## src/rtl/sr_pkg.sv

```systemverilog
// rtl/sr_pkg.sv - mode constants and next-state rule for the set/reset flag bank
package sr_pkg;

    localparam logic [1:0] SR_RDOM     = 2'd0;
    localparam logic [1:0] SR_SDOM     = 2'd1;
    localparam logic [1:0] SR_TOGGLE   = 2'd2;
    localparam logic [1:0] SR_HOLDFLAG = 2'd3;

    // Next stored value of one channel; s=r=1 is resolved by the selected mode.
    function automatic logic next_q(input logic [1:0] mode, input logic q,
                                    input logic s, input logic r);
        logic nq;
        nq = q;
        case ({s, r})
            2'b10: nq = 1'b1;
            2'b01: nq = 1'b0;
            2'b11: begin
                case (mode)
                    SR_RDOM:   nq = 1'b0;
                    SR_SDOM:   nq = 1'b1;
                    SR_TOGGLE: nq = ~q;
                    default:   nq = q;
                endcase
            end
            default: nq = q;
        endcase
        return nq;
    endfunction

endpackage

```

## src/rtl/sr_cell.sv

```systemverilog
// rtl/sr_cell.sv - one set/reset channel with change pulse and sticky violation flag
module sr_cell
    import sr_pkg::*;
#(
    parameter logic [1:0] MODE = SR_RDOM,
    parameter logic       INIT = 1'b0
) (
    input  logic clk,
    input  logic clr_n,
    input  logic en,
    input  logic s,
    input  logic r,
    input  logic err_clr,
    output logic q,
    output logic chg,
    output logic err
);

    // q_last remembers q from before the most recent edge so a change can be
    // reported one edge after it happened.
    logic q_last;
    logic viol;

    assign viol = en & s & r;

    // Stored state, its one-edge-old copy and the change pulse.
    always_ff @(posedge clk or negedge clr_n) begin
        if (!clr_n) begin
            q      <= INIT;
            q_last <= INIT;
            chg    <= 1'b0;
        end else begin
            q_last <= q;
            chg    <= en & (q ^ q_last);
            if (en) begin
                q <= next_q(MODE, q, s, r);
            end
        end
    end

    // Sticky violation flag; a clear wins over a violation on the same edge.
    always_ff @(posedge clk or negedge clr_n) begin
        if (!clr_n) begin
            err <= 1'b0;
        end else if (err_clr) begin
            err <= 1'b0;
        end else if (viol) begin
            err <= 1'b1;
        end
    end

endmodule

```

## src/rtl/sr_ff_bank.sv

```systemverilog
// rtl/sr_ff_bank.sv - N-channel clocked set/reset flag bank with violation counter
module sr_ff_bank
    import sr_pkg::*;
#(
    parameter int             N     = 4,
    parameter int             MODE  = 0,
    parameter logic [N-1:0]   INIT  = {N{1'b0}},
    parameter int             CNT_W = 8
) (
    input  logic             clk,
    input  logic             clr_n,
    input  logic             en,
    input  logic [N-1:0]     s,
    input  logic [N-1:0]     r,
    input  logic             err_clr,
    output logic [N-1:0]     q,
    output logic [N-1:0]     qn,
    output logic [N-1:0]     chg,
    output logic [N-1:0]     err,
    output logic [CNT_W-1:0] vcnt
);

    if (MODE < 0 || MODE > 3) begin : g_bad_mode
        $error("sr_ff_bank: MODE must be 0..3");
    end

    localparam logic [CNT_W-1:0] VCNT_MAX = {CNT_W{1'b1}};
    localparam logic [CNT_W-1:0] VCNT_ONE = {{(CNT_W-1){1'b0}}, 1'b1};

    logic any_viol;

    assign any_viol = en & (|(s & r));
    assign qn       = ~q;

    for (genvar i = 0; i < N; i++) begin : g_cell
        sr_cell #(
            .MODE (2'(MODE)),
            .INIT (INIT[i])
        ) u_cell (
            .clk     (clk),
            .clr_n   (clr_n),
            .en      (en),
            .s       (s[i]),
            .r       (r[i]),
            .err_clr (err_clr),
            .q       (q[i]),
            .chg     (chg[i]),
            .err     (err[i])
        );
    end

    // One count per edge with any violating channel, saturating at all-ones.
    always_ff @(posedge clk or negedge clr_n) begin
        if (!clr_n) begin
            vcnt <= '0;
        end else if (err_clr) begin
            vcnt <= '0;
        end else if (any_viol && vcnt != VCNT_MAX) begin
            vcnt <= vcnt + VCNT_ONE;
        end
    end

endmodule

```

## config.mk

```make
export PLATFORM = ihp-sg13g2
export DESIGN_NAME = sr_ff_bank
export DESIGN_NICKNAME = d
export VERILOG_FILES = /design/src/rtl/sr_pkg.sv /design/src/rtl/sr_cell.sv /design/src/rtl/sr_ff_bank.sv
export SDC_FILE = /design/constraint.sdc
export NUM_CORES = 1
export LEC_CHECK = 0
export BUFFER_PORTS_ARGS = -buffer_cell sg13g2_buf_2
export CORE_MARGIN = 17
export CORE_UTILIZATION = 47
export CTS_CLUSTER_SIZE = 4
export DETAILED_ROUTE_END_ITERATION = 10
export PLACE_DENSITY = 0.75
export SYNTH_ARGS = -nofsm -noshare
export SYNTH_HDL_FRONTEND = slang
export SYNTH_SLANG_ARGS = --single-unit
```

## constraint.sdc

```tcl
create_clock -name clk -period 1.02 [get_ports clk]
set_input_delay 0.102 -clock clk [delete_from_list [all_inputs] [get_ports clk]]
set_output_delay 0.102 -clock clk [all_outputs]
set_load 0.01 [all_outputs]
```

==> impl_metrics.ini, run 1 <==
[cts]
cts_buffer_depth = 2
cts.clk_slew.worst_paths_ps = 70
hold_buffers = 0
htree_num_levels = 2
cts_buffers = 5
cts_tree = built
clockRootBuffer = buf_2
clock_sink_count = 24
worstSkewPairLatency_ps = 200

[synthesis]
yosys-top-cells-area = dfrbpq_1 (61%), buf_1 (5.6%), a21oi_1 (4.2%), a22oi_1 (3.4%), xor2_1 (3.0%)
synth_fp_nets = 120
synth_compound_area_share_pct = 9.05
synth_xor_xnor_area_share_pct = 2.99
ys_top_cells_by_count = dfrbpq_1 (24), buf_1 (15), a21oi_1 (9), inv_1 (9), nand2_1 (7)
post_synth_instance_area_um2 = 1940
synth-simple-area-share_pct = 17.5
postSynth.topFlopCell = dfrbpq_1
top_cell_type_by_total_area_after_synthesis = dfrbpq_1
netlist_instances = 108
synthMuxAreaShare_pct = 1.87
syn_area_per_cell_um2 = 18.0
ys_seq_elements = 24
post-synth-top-area-fraction_pct = 60.5
synth_comb_area_leader = simple AND/OR/NAND/NOR gates
synth.distinct_cells = 18
seq_area_frac_synth_pct = 60.5
synth_most_common_cell = dfrbpq_1
synth.yosys.warnings = 1

[cells_and_area]
finalCoreUtilization_pct = 59.6
area_growth_syn_to_layout_pct = 18.4
finalNetCount = 161
final_area_um2 = 2300
antenna_cells_inserted = 0
final_layout_size_suffix_gt1_share_pct = 28.6
fillerInstances = 212

[grt]
groute.usage.overall_pct = 5.57
grt_first_pass_wirelength_um = 5690
overflow = 0
grt_max_degree = 9
grt_pass1_vias = 886
antenna_found_initial = 0

[placement]
placement.setup.worst_slack_ps = 49.7
postPlaceCellArea_um2 = 2240
hpwl_dp_um = 2870
portBuffers = 35
finalWeightedCongestion = 0.493

[setup_path]
crit_path_max_fanout = 6
stage_delay_of_the_slowest_cell_on_the_critical_path_ps = 220
worstSetupStartpoint = vcnt[0]
r2r_cells = 4
critPathLaunchType = flip-flop
max_stage_delay_cell_worst_path = dfrbpq_2
end_of_the_worst_register_to_register_path = vcnt[6]
required_ps = 1080
critical_path_buf_inv_count = 0
worstPathCellList = nand4_1 > a21oi_2 > nand4_1 > a221oi_1
critical_path.reg2reg.startpoint = vcnt[0]
worst-r2r-setup-slack_ps = 90
setup.worst_path.class = reg -> reg
crit_family = compound AO/OA/AOI/OAI gates
kind_of_capture_point_of_the_worst_setup_path = flip-flop
critical_path.most_common_cell = nand4_1
worstPathArrival_ps = 990

[routing]
route.final.wire_length_um = 3530
final_antenna_net_count = 0
num_vias = 847
detail_route.first_pass.iterations = 4
routed_wire_length_per_instance_um = 24.0
drcViolationCount = 0
drt_first_iter_violations = 52
via_per_instance_ratio = 5.76

[floorplan]
die_area_um2 = 9660
die_x_um = 98.3
floorplan.io_pins = 36
initial_core_util_pct = 50.3
floorplan.core_area_um2 = 3860
placement_rows = 16
tapcell.inserted = 0
fp.dieH_um = 98.3

[sta]
hold_viol = 0
final-setup-viol-count = 0
worst_pin_slew_ps = 226
unrepaired_setup_endpoints_after_global_routing = false
worst_clock_skew_ps = 6.10
timing.final.ws_setup_ps = 92.1
period_minus_slack_ps = 928
fanout_violations = 0
hold_slack_ps = 68.4
min_period_over_period_pct = 91.0
max_transition_margin_pct = 91.0
max_clock_freq_mhz = 1080
setup_tns_ps = 0
final_max_slew_violation_count = 0

[worst_hold_path]
whs_endpoint = g_cell[2].u_cell.q
launch_instance_of_the_worst_min_delay_path = r[2]
timing.hold.worst.class = in -> reg
min_delay_path_depth = 2

[power]
power.static_leakage_nw = 109
power_per_cell_area_nw_per_um2 = 793
irDropWorstVdd_v = 0.00508

[outcome]
run_status = finished clean

[job]
cap_viol_max_count = 0
## area by class of cell
class	count	area [µm²]	area share, %
Sequential cell	24	1180	51.2
Multi-Input combinational cell	60	610	26.5
Clock buffer	5	45.4	1.97
Inverter	9	49.0	2.13
Timing Repair Buffer	49	419	18.2
## layer usage
metal | global-route usage, % | routed length, µm | share of wire [%]
Metal4 | 0 | 20 | 0.57
Metal3 | 8.94 | 1680 | 48
Metal5 | 0 | 0 | 0
Metal2 | 13.9 | 1830 | 52
## per-stage QoR
stage          instances  power [mW]
2_1_floorplan        108        1.48
3_3_place_gp         140        1.56
3_5_place_dp         140        1.57
4_1_cts              145        1.83
5_1_grt              147        1.89
6_report             147        1.82
## worst max path at each step
stage,end,slack (ps),cells after the start
2_1_floorplan,vcnt[4],100,4
3_3_place_gp,vcnt[4],90,5
3_5_place_dp,vcnt[4],50,5
4_1_cts,vcnt[6],40,4
5_1_grt,vcnt[6],30,4
6_report,vcnt[6],90,4
## sequential cells by signal, summed over array words and instances, names as in the netlist
name and flops:
g_cell.u_cell.chg 4, g_cell.u_cell.err 4, g_cell.u_cell.q 4, g_cell.u_cell.q_last 4, vcnt 8
## what timing repair did
action,CTS,global route
endpoints found under the setup margin,0,3
hold endpoints to repair,0,0
gates resized for setup,0,1
setup buffers,0,2
## report_power, final
| group | internal [mW] | switching [mW] | total, mW |
|---|---|---|---|
| registers | 1.34 | 0.0234 | 1.37 |
| logic | 0.0837 | 0.0957 | 0.179 |
| clock network | 0.0980 | 0.179 | 0.277 |
| total | 1.53 | 0.298 | 1.82 |
## logic make-up after synthesis
kind of cell | count (synthesis)
AO/OA/AOI/OAI | 17
XOR/XNOR | 4
multiplexers | 2
buffers and inverters | 24
AND/OR/NAND/NOR | 37
flip-flops | 24
## placed cells by master (no fill, tap or decap)
| master | n |
|---|---|
| a21oi_1 | 9 |
| a21oi_2 | 1 |
| a221oi_1 | 1 |
| a22oi_1 | 6 |
| and2_1 | 4 |
| and3_1 | 2 |
| and4_1 | 2 |
| buf_1 | 14 |
| buf_2 | 40 |
| dfrbpq_1 | 23 |
| dfrbpq_2 | 1 |
| inv_1 | 9 |
| mux2_1 | 2 |
| nand2_1 | 7 |
| nand3_1 | 6 |
| nand4_1 | 4 |
| nor2_1 | 5 |
| nor2b_1 | 3 |
| nor3_1 | 4 |
| xor2_1 | 4 |
Power figures use the tool's default switching activity.
==> run 2: changes to the inputs <==
--- a/config.mk
+++ b/config.mk
@@ -6,11 +6,11 @@
 export NUM_CORES = 1
 export LEC_CHECK = 0
 export BUFFER_PORTS_ARGS = -buffer_cell sg13g2_buf_2
+export CORE_ASPECT_RATIO = 0.7
 export CORE_MARGIN = 17
-export CORE_UTILIZATION = 47
+export CORE_UTILIZATION = 30
 export CTS_CLUSTER_SIZE = 4
 export DETAILED_ROUTE_END_ITERATION = 10
-export PLACE_DENSITY = 0.75
 export SYNTH_ARGS = -nofsm -noshare
 export SYNTH_HDL_FRONTEND = slang
 export SYNTH_SLANG_ARGS = --single-unit
==> run 2 against run 1 <==
Net effect:
- largest cell class unchanged
- final cell count is 0.68% higher
- critical path depth is 1 higher
- hold slack improved by 4.5 ps
- clock-buffer cell count did not move
- total power grew 5.9%
- setup slack got worse by 42 ps
- non-clock buffer count is 1 higher
- sequential share of layout area shrank 0.76 points
- sequential cell count unchanged
- critical endpoint is now vcnt[3]
- wire length is 9.3% higher
==> impl_metrics.ini, run 2 (synthesized netlist as in run 1, its figures left out) <==
[sta]
min_period_over_period_pct = 95.1
hold_viol = 0
worst_clock_skew_ps = 1.71
period_minus_slack_ps = 970
final_max_slew_violation_count = 0
hold_slack_ps = 72.9
timing.final.ws_setup_ps = 50.4
final-setup-viol-count = 0
max_transition_margin_pct = 90.7
worst_pin_slew_ps = 234
max_clock_freq_mhz = 1030
fanout_violations = 0

[setup_path]
required_ps = 1080
worstSetupStartpoint = vcnt[6]
critical_path.reg2reg.startpoint = vcnt[6]
worstPathCellList = and4_1 > nand2_1 > and3_1 > buf_1 > nor3_1
kind_of_capture_point_of_the_worst_setup_path = flip-flop
max_stage_delay_cell_worst_path = and4_1
critical_path_buf_inv_count = 1
worstPathArrival_ps = 1030
stage_delay_of_the_slowest_cell_on_the_critical_path_ps = 220
crit_family = simple AND/OR/NAND/NOR gates
critPathLaunchType = flip-flop
critical_path_depth = 5
setup.worst_path.class = reg -> reg
end_of_the_worst_register_to_register_path = vcnt[3]
worst-r2r-setup-slack_ps = 50
r2r_cells = 5
crit_path_max_fanout = 4

[cells_and_area]
most_frequent_cells_in_the_layout = buf_2 (35), dfrbpq_1 (23), buf_1 (15), a21oi_1 (9), inv_1 (9)
largest_register = vcnt
final_common_cell = buf_2
area.sequential_um2 = 1180
final_layout_size_suffix_gt1_share_pct = 28.4
finalNetCount = 162
area_growth_syn_to_layout_pct = 20.2
antenna_cells_inserted = 0
fillerInstances = 379
largest_register_ff_count = 8
multi_input_comb_area_um2 = 610

[placement]
finalWeightedCongestion = 0.489
hpwl_dp_um = 2910
placement.setup.worst_slack_ps = 28.8
portBuffers = 35

[routing]
drcViolationCount = 0
routed_wire_length_per_instance_um = 26.0
via_per_instance_ratio = 5.77
route.final.wire_length_um = 3850
num_vias = 854
detail_route.first_pass.iterations = 4
final_antenna_net_count = 0
drt_first_iter_violations = 52

[grt]
grt_first_pass_wirelength_um = 6020
overflow = 0
groute.usage.overall_pct = 4.15
antenna_found_initial = 0
grt_pass1_vias = 880
grt_max_degree = 9

[worst_hold_path]
timing.hold.worst.class = in -> reg
launch_instance_of_the_worst_min_delay_path = r[0]
whs_endpoint = g_cell[0].u_cell.q
min_delay_path_depth = 2

[outcome]
run_status = finished clean

[job]
cap_viol_max_count = 0

[floorplan]
die_x_um = 130
tapcell.inserted = 0
floorplan.io_pins = 36
placement_rows = 17
initial_core_util_pct = 31.7
die_area_um2 = 13200
fp.dieH_um = 101
floorplan.core_area_um2 = 6140

[power]
power_per_cell_area_nw_per_um2 = 827
irDropWorstVdd_v = 0.00385
design_power_total_mw = 1.93
power.static_leakage_nw = 250

[cts]
hold_buffers = 0
htree_num_levels = 2
clockRootBuffer = buf_4
cts_buffers = 5
cts_buffer_depth = 2
cts.clk_slew.worst_paths_ps = 50
clock_sink_count = 24
worstSkewPairLatency_ps = 190
cts_tree = built
-- run 2: changes by cell type in the layout (fill, tap and decap cells not counted) --
cell / change
buf_4: +5
buf_1: +1
buf_2: -5
-- run 2: worst max-delay path by stage --
| stage | end |
|---|---|
| after floorplan | vcnt[4] |
| after global placement | vcnt[4] |
| after detailed placement | vcnt[6] |
| after CTS | vcnt[4] |
| after global routing | vcnt[3] |
| final | vcnt[3] |
-- run 2: stage by stage --
stage	cells	setup TNS (ps)	instance area (µm²)	util [%]
after detailed placement	140	0	2240	36.5
after floorplan	108	0	1940	-
after global routing	148	-15.6	2340	38.0
final	148	0	2340	38.0
after global placement	140	0	2240	36.5
after CTS	145	0	2310	37.7
-- run 2: final cells by class --
cell class,count,area share [%]
Timing Repair Buffer,50,18.3
Inverter,9,2.10
Sequential cell,24,50.4
Clock buffer,5,3.11
Multi-Input combinational cell,60,26.1
-- run 2: power breakdown --
group / internal (mW) / switching [mW]
logic: 0.0846 / 0.0973
clock network: 0.181 / 0.197
registers: 1.35 / 0.0223
total: 1.62 / 0.316
-- run 2: worst register-to-register path, delay by kind of cell (launching register included) --
kind / cells / stage delay (ps)
and+or+nand+nor: 4 / 560
DFF: 1 / 200
buffers and inverters: 1 / 70
-- run 2: what timing repair did --
item / in CTS / in global routing
endpoints found under the setup margin: 0 / 3
setup buffers: 0 / 3
gates resized for setup: 0 / 1
-- run 2: routing by layer --
metal	vias to the layer above	GRT usage, %	routed length (µm)
Metal3	8	5.94	1570
Metal2	388	11.4	2250
Metal5	-	0	0
Metal1	458	-	-
Metal4	0	0	33
==> run 3: changes to the inputs <==
--- a/config.mk
+++ b/config.mk
@@ -6,11 +6,14 @@
 export NUM_CORES = 1
 export LEC_CHECK = 0
 export BUFFER_PORTS_ARGS = -buffer_cell sg13g2_buf_2
+export CELL_PAD_IN_SITES_DETAIL_PLACEMENT = 0
+export CELL_PAD_IN_SITES_GLOBAL_PLACEMENT = 1
 export CORE_ASPECT_RATIO = 0.7
 export CORE_MARGIN = 17
 export CORE_UTILIZATION = 30
 export CTS_CLUSTER_SIZE = 4
 export DETAILED_ROUTE_END_ITERATION = 10
+export PLACE_DENSITY_LB_ADDON = 0.1
 export SYNTH_ARGS = -nofsm -noshare
 export SYNTH_HDL_FRONTEND = slang
 export SYNTH_SLANG_ARGS = --single-unit
==> run 3 against run 2 <==
Net effect:
- hold slack better by 0.58 ps
- total power is 0.28% lower
- setup slack better by 36 ps
- clock skew is 2.3 ps higher
- first-iteration DRC count is 3.8% higher
- clock-buffer cell count stayed put
- fmax is 3.9% higher
- final cell count is 2.0% lower
- non-clock buffer count is 3 lower
==> impl_metrics.ini, run 3 (synthesized netlist as in run 1, its figures left out) <==
[job]
cap_viol_max_count = 0

[cts]
hold_buffers = 0
cts_buffers = 5
worstSkewPairLatency_ps = 190
clockRootBuffer = buf_4
htree_num_levels = 2
cts_buffer_depth = 2
cts.clk_slew.worst_paths_ps = 50
clock_sink_count = 24
cts_tree = built
post-cts-setup-buffers = 0

[cells_and_area]
largest_register = vcnt
antenna_cells_inserted = 0
finalNetCount = 159
final-instance-count-excl-fill = 145
final_common_cell = buf_2
fillerInstances = 399
most_frequent_cells_in_the_layout = buf_2 (37), dfrbpq_1 (22), a21oi_1 (9), inv_1 (9), buf_1 (9)
area_growth_syn_to_layout_pct = 19.7
largest_register_ff_count = 8
final_area_um2 = 2330
final_layout_size_suffix_gt1_share_pct = 31.7

[routing]
route.final.wire_length_um = 3660
routed_wire_length_per_instance_um = 25.2
wl_metal2_um = 1960
final_antenna_net_count = 0
dr_wl_metal3_um = 1690
wl_metal4_um = 8
via_per_instance_ratio = 5.66
detail_route.first_pass.iterations = 4
drt_first_iter_violations = 54
drcViolationCount = 0
top_layer = Metal4
num_vias = 820

[sta]
period_minus_slack_ps = 933
unrepaired_setup_endpoints_after_global_routing = false
max_clock_freq_mhz = 1070
max_transition_margin_pct = 90.6
fanout_violations = 0
worst_clock_skew_ps = 3.99
final_max_slew_violation_count = 0
hold_viol = 0
worst_pin_slew_ps = 235
hold_slack_ps = 73.5
setup_tns_ps = 0
final-setup-viol-count = 0
min_period_over_period_pct = 91.5

[placement]
postPlaceCellArea_um2 = 2250
finalWeightedCongestion = 0.494
hpwl_dp_um = 2920
portBuffers = 35
numPlacedInstances = 140

[setup_path]
crit_path_max_fanout = 4
worstPathCellList = and4_1 > nand4_1 > and4_1 > nor3_1
critPathLaunchType = flip-flop
kind_of_capture_point_of_the_worst_setup_path = flip-flop
stage_delay_of_the_slowest_cell_on_the_critical_path_ps = 230
worstPathArrival_ps = 990
max_stage_delay_cell_worst_path = and4_1
required_ps = 1080
critical_path.most_common_cell = and4_1
setup.worst_path.class = reg -> reg

[floorplan]
floorplan.core_area_um2 = 6140
die_area_um2 = 13200
die_x_um = 130
placement_rows = 17
floorplan.io_pins = 36
tapcell.inserted = 0
fp.dieH_um = 101
initial_core_util_pct = 31.7

[grt]
groute.usage.overall_pct = 4.04
grt_pass1_vias = 899
overflow = 0
antenna_found_initial = 0
grt_max_degree = 9
grt_first_pass_wirelength_um = 5850

[outcome]
run_status = finished clean

[power]
design_power_total_mw = 1.93
irDropWorstVdd_v = 0.00448
power_per_cell_area_nw_per_um2 = 828
power.static_leakage_nw = 247

[worst_hold_path]
timing.hold.worst.class = in -> reg
==> run 3: worst paths after layout <==
check,startpoint,endpoint,slack (ps),cells after the start
min in group asynchronous,clr_n,g_cell[3].u_cell.chg,100,1
worst max register to register,vcnt[6],vcnt[0],90,4
worst min-delay path,r[1],g_cell[1].u_cell.q,70,2
max in group asynchronous,clr_n,g_cell[2].u_cell.q_last,620,2
worst max-delay path,vcnt[6],vcnt[0],90,4
worst min register to register,g_cell[2].u_cell.q,g_cell[2].u_cell.q_last,240,0
==> run 3: where the power goes <==
part | total (mW) | switching (mW) | internal [mW]
sequential | 1.37 | 0.0233 | 1.35
clock | 0.374 | 0.193 | 0.181
combinational | 0.178 | 0.0918 | 0.0857
==> run 3: what timing repair did <==
action / CTS / global route
resized for setup: 0 / 2
hold endpoints to repair: 0 / 0
endpoints found under the setup margin: 0 / 3
==> run 3: critical path: cells and delay by family (launching register included) <==
| kind | cells | cell delay [ps] |
|---|---|---|
| and+or+nand+nor | 4 | 590 |
| DFF | 1 | 210 |
==> run 3: through the flow <==
step | utilization (%) | setup slack (ps)
global placement | 36.7 | 92.3
floorplan | - | 98.2
finish | 37.9 | 86.8
global route | 37.9 | 1.28
CTS | 37.8 | 38.0
detailed placement | 36.7 | 63.9
==> run 3: layer usage <==
layer	GRT usage, %	vias to the layer above
Metal1	-	451
Metal2	10.1	367
Metal3	6.54	2
Metal4	0	0
Metal5	0	-
==> run 3: layout make-up <==
class                      count  area [µm²]  area share (%)
multi-input combinational     60         610            26.2
inverter                       9        49.0            2.11
sequential                    24        1180            50.7
timing repair buffer          47         415            17.9
clock buffer                   5        72.6            3.12
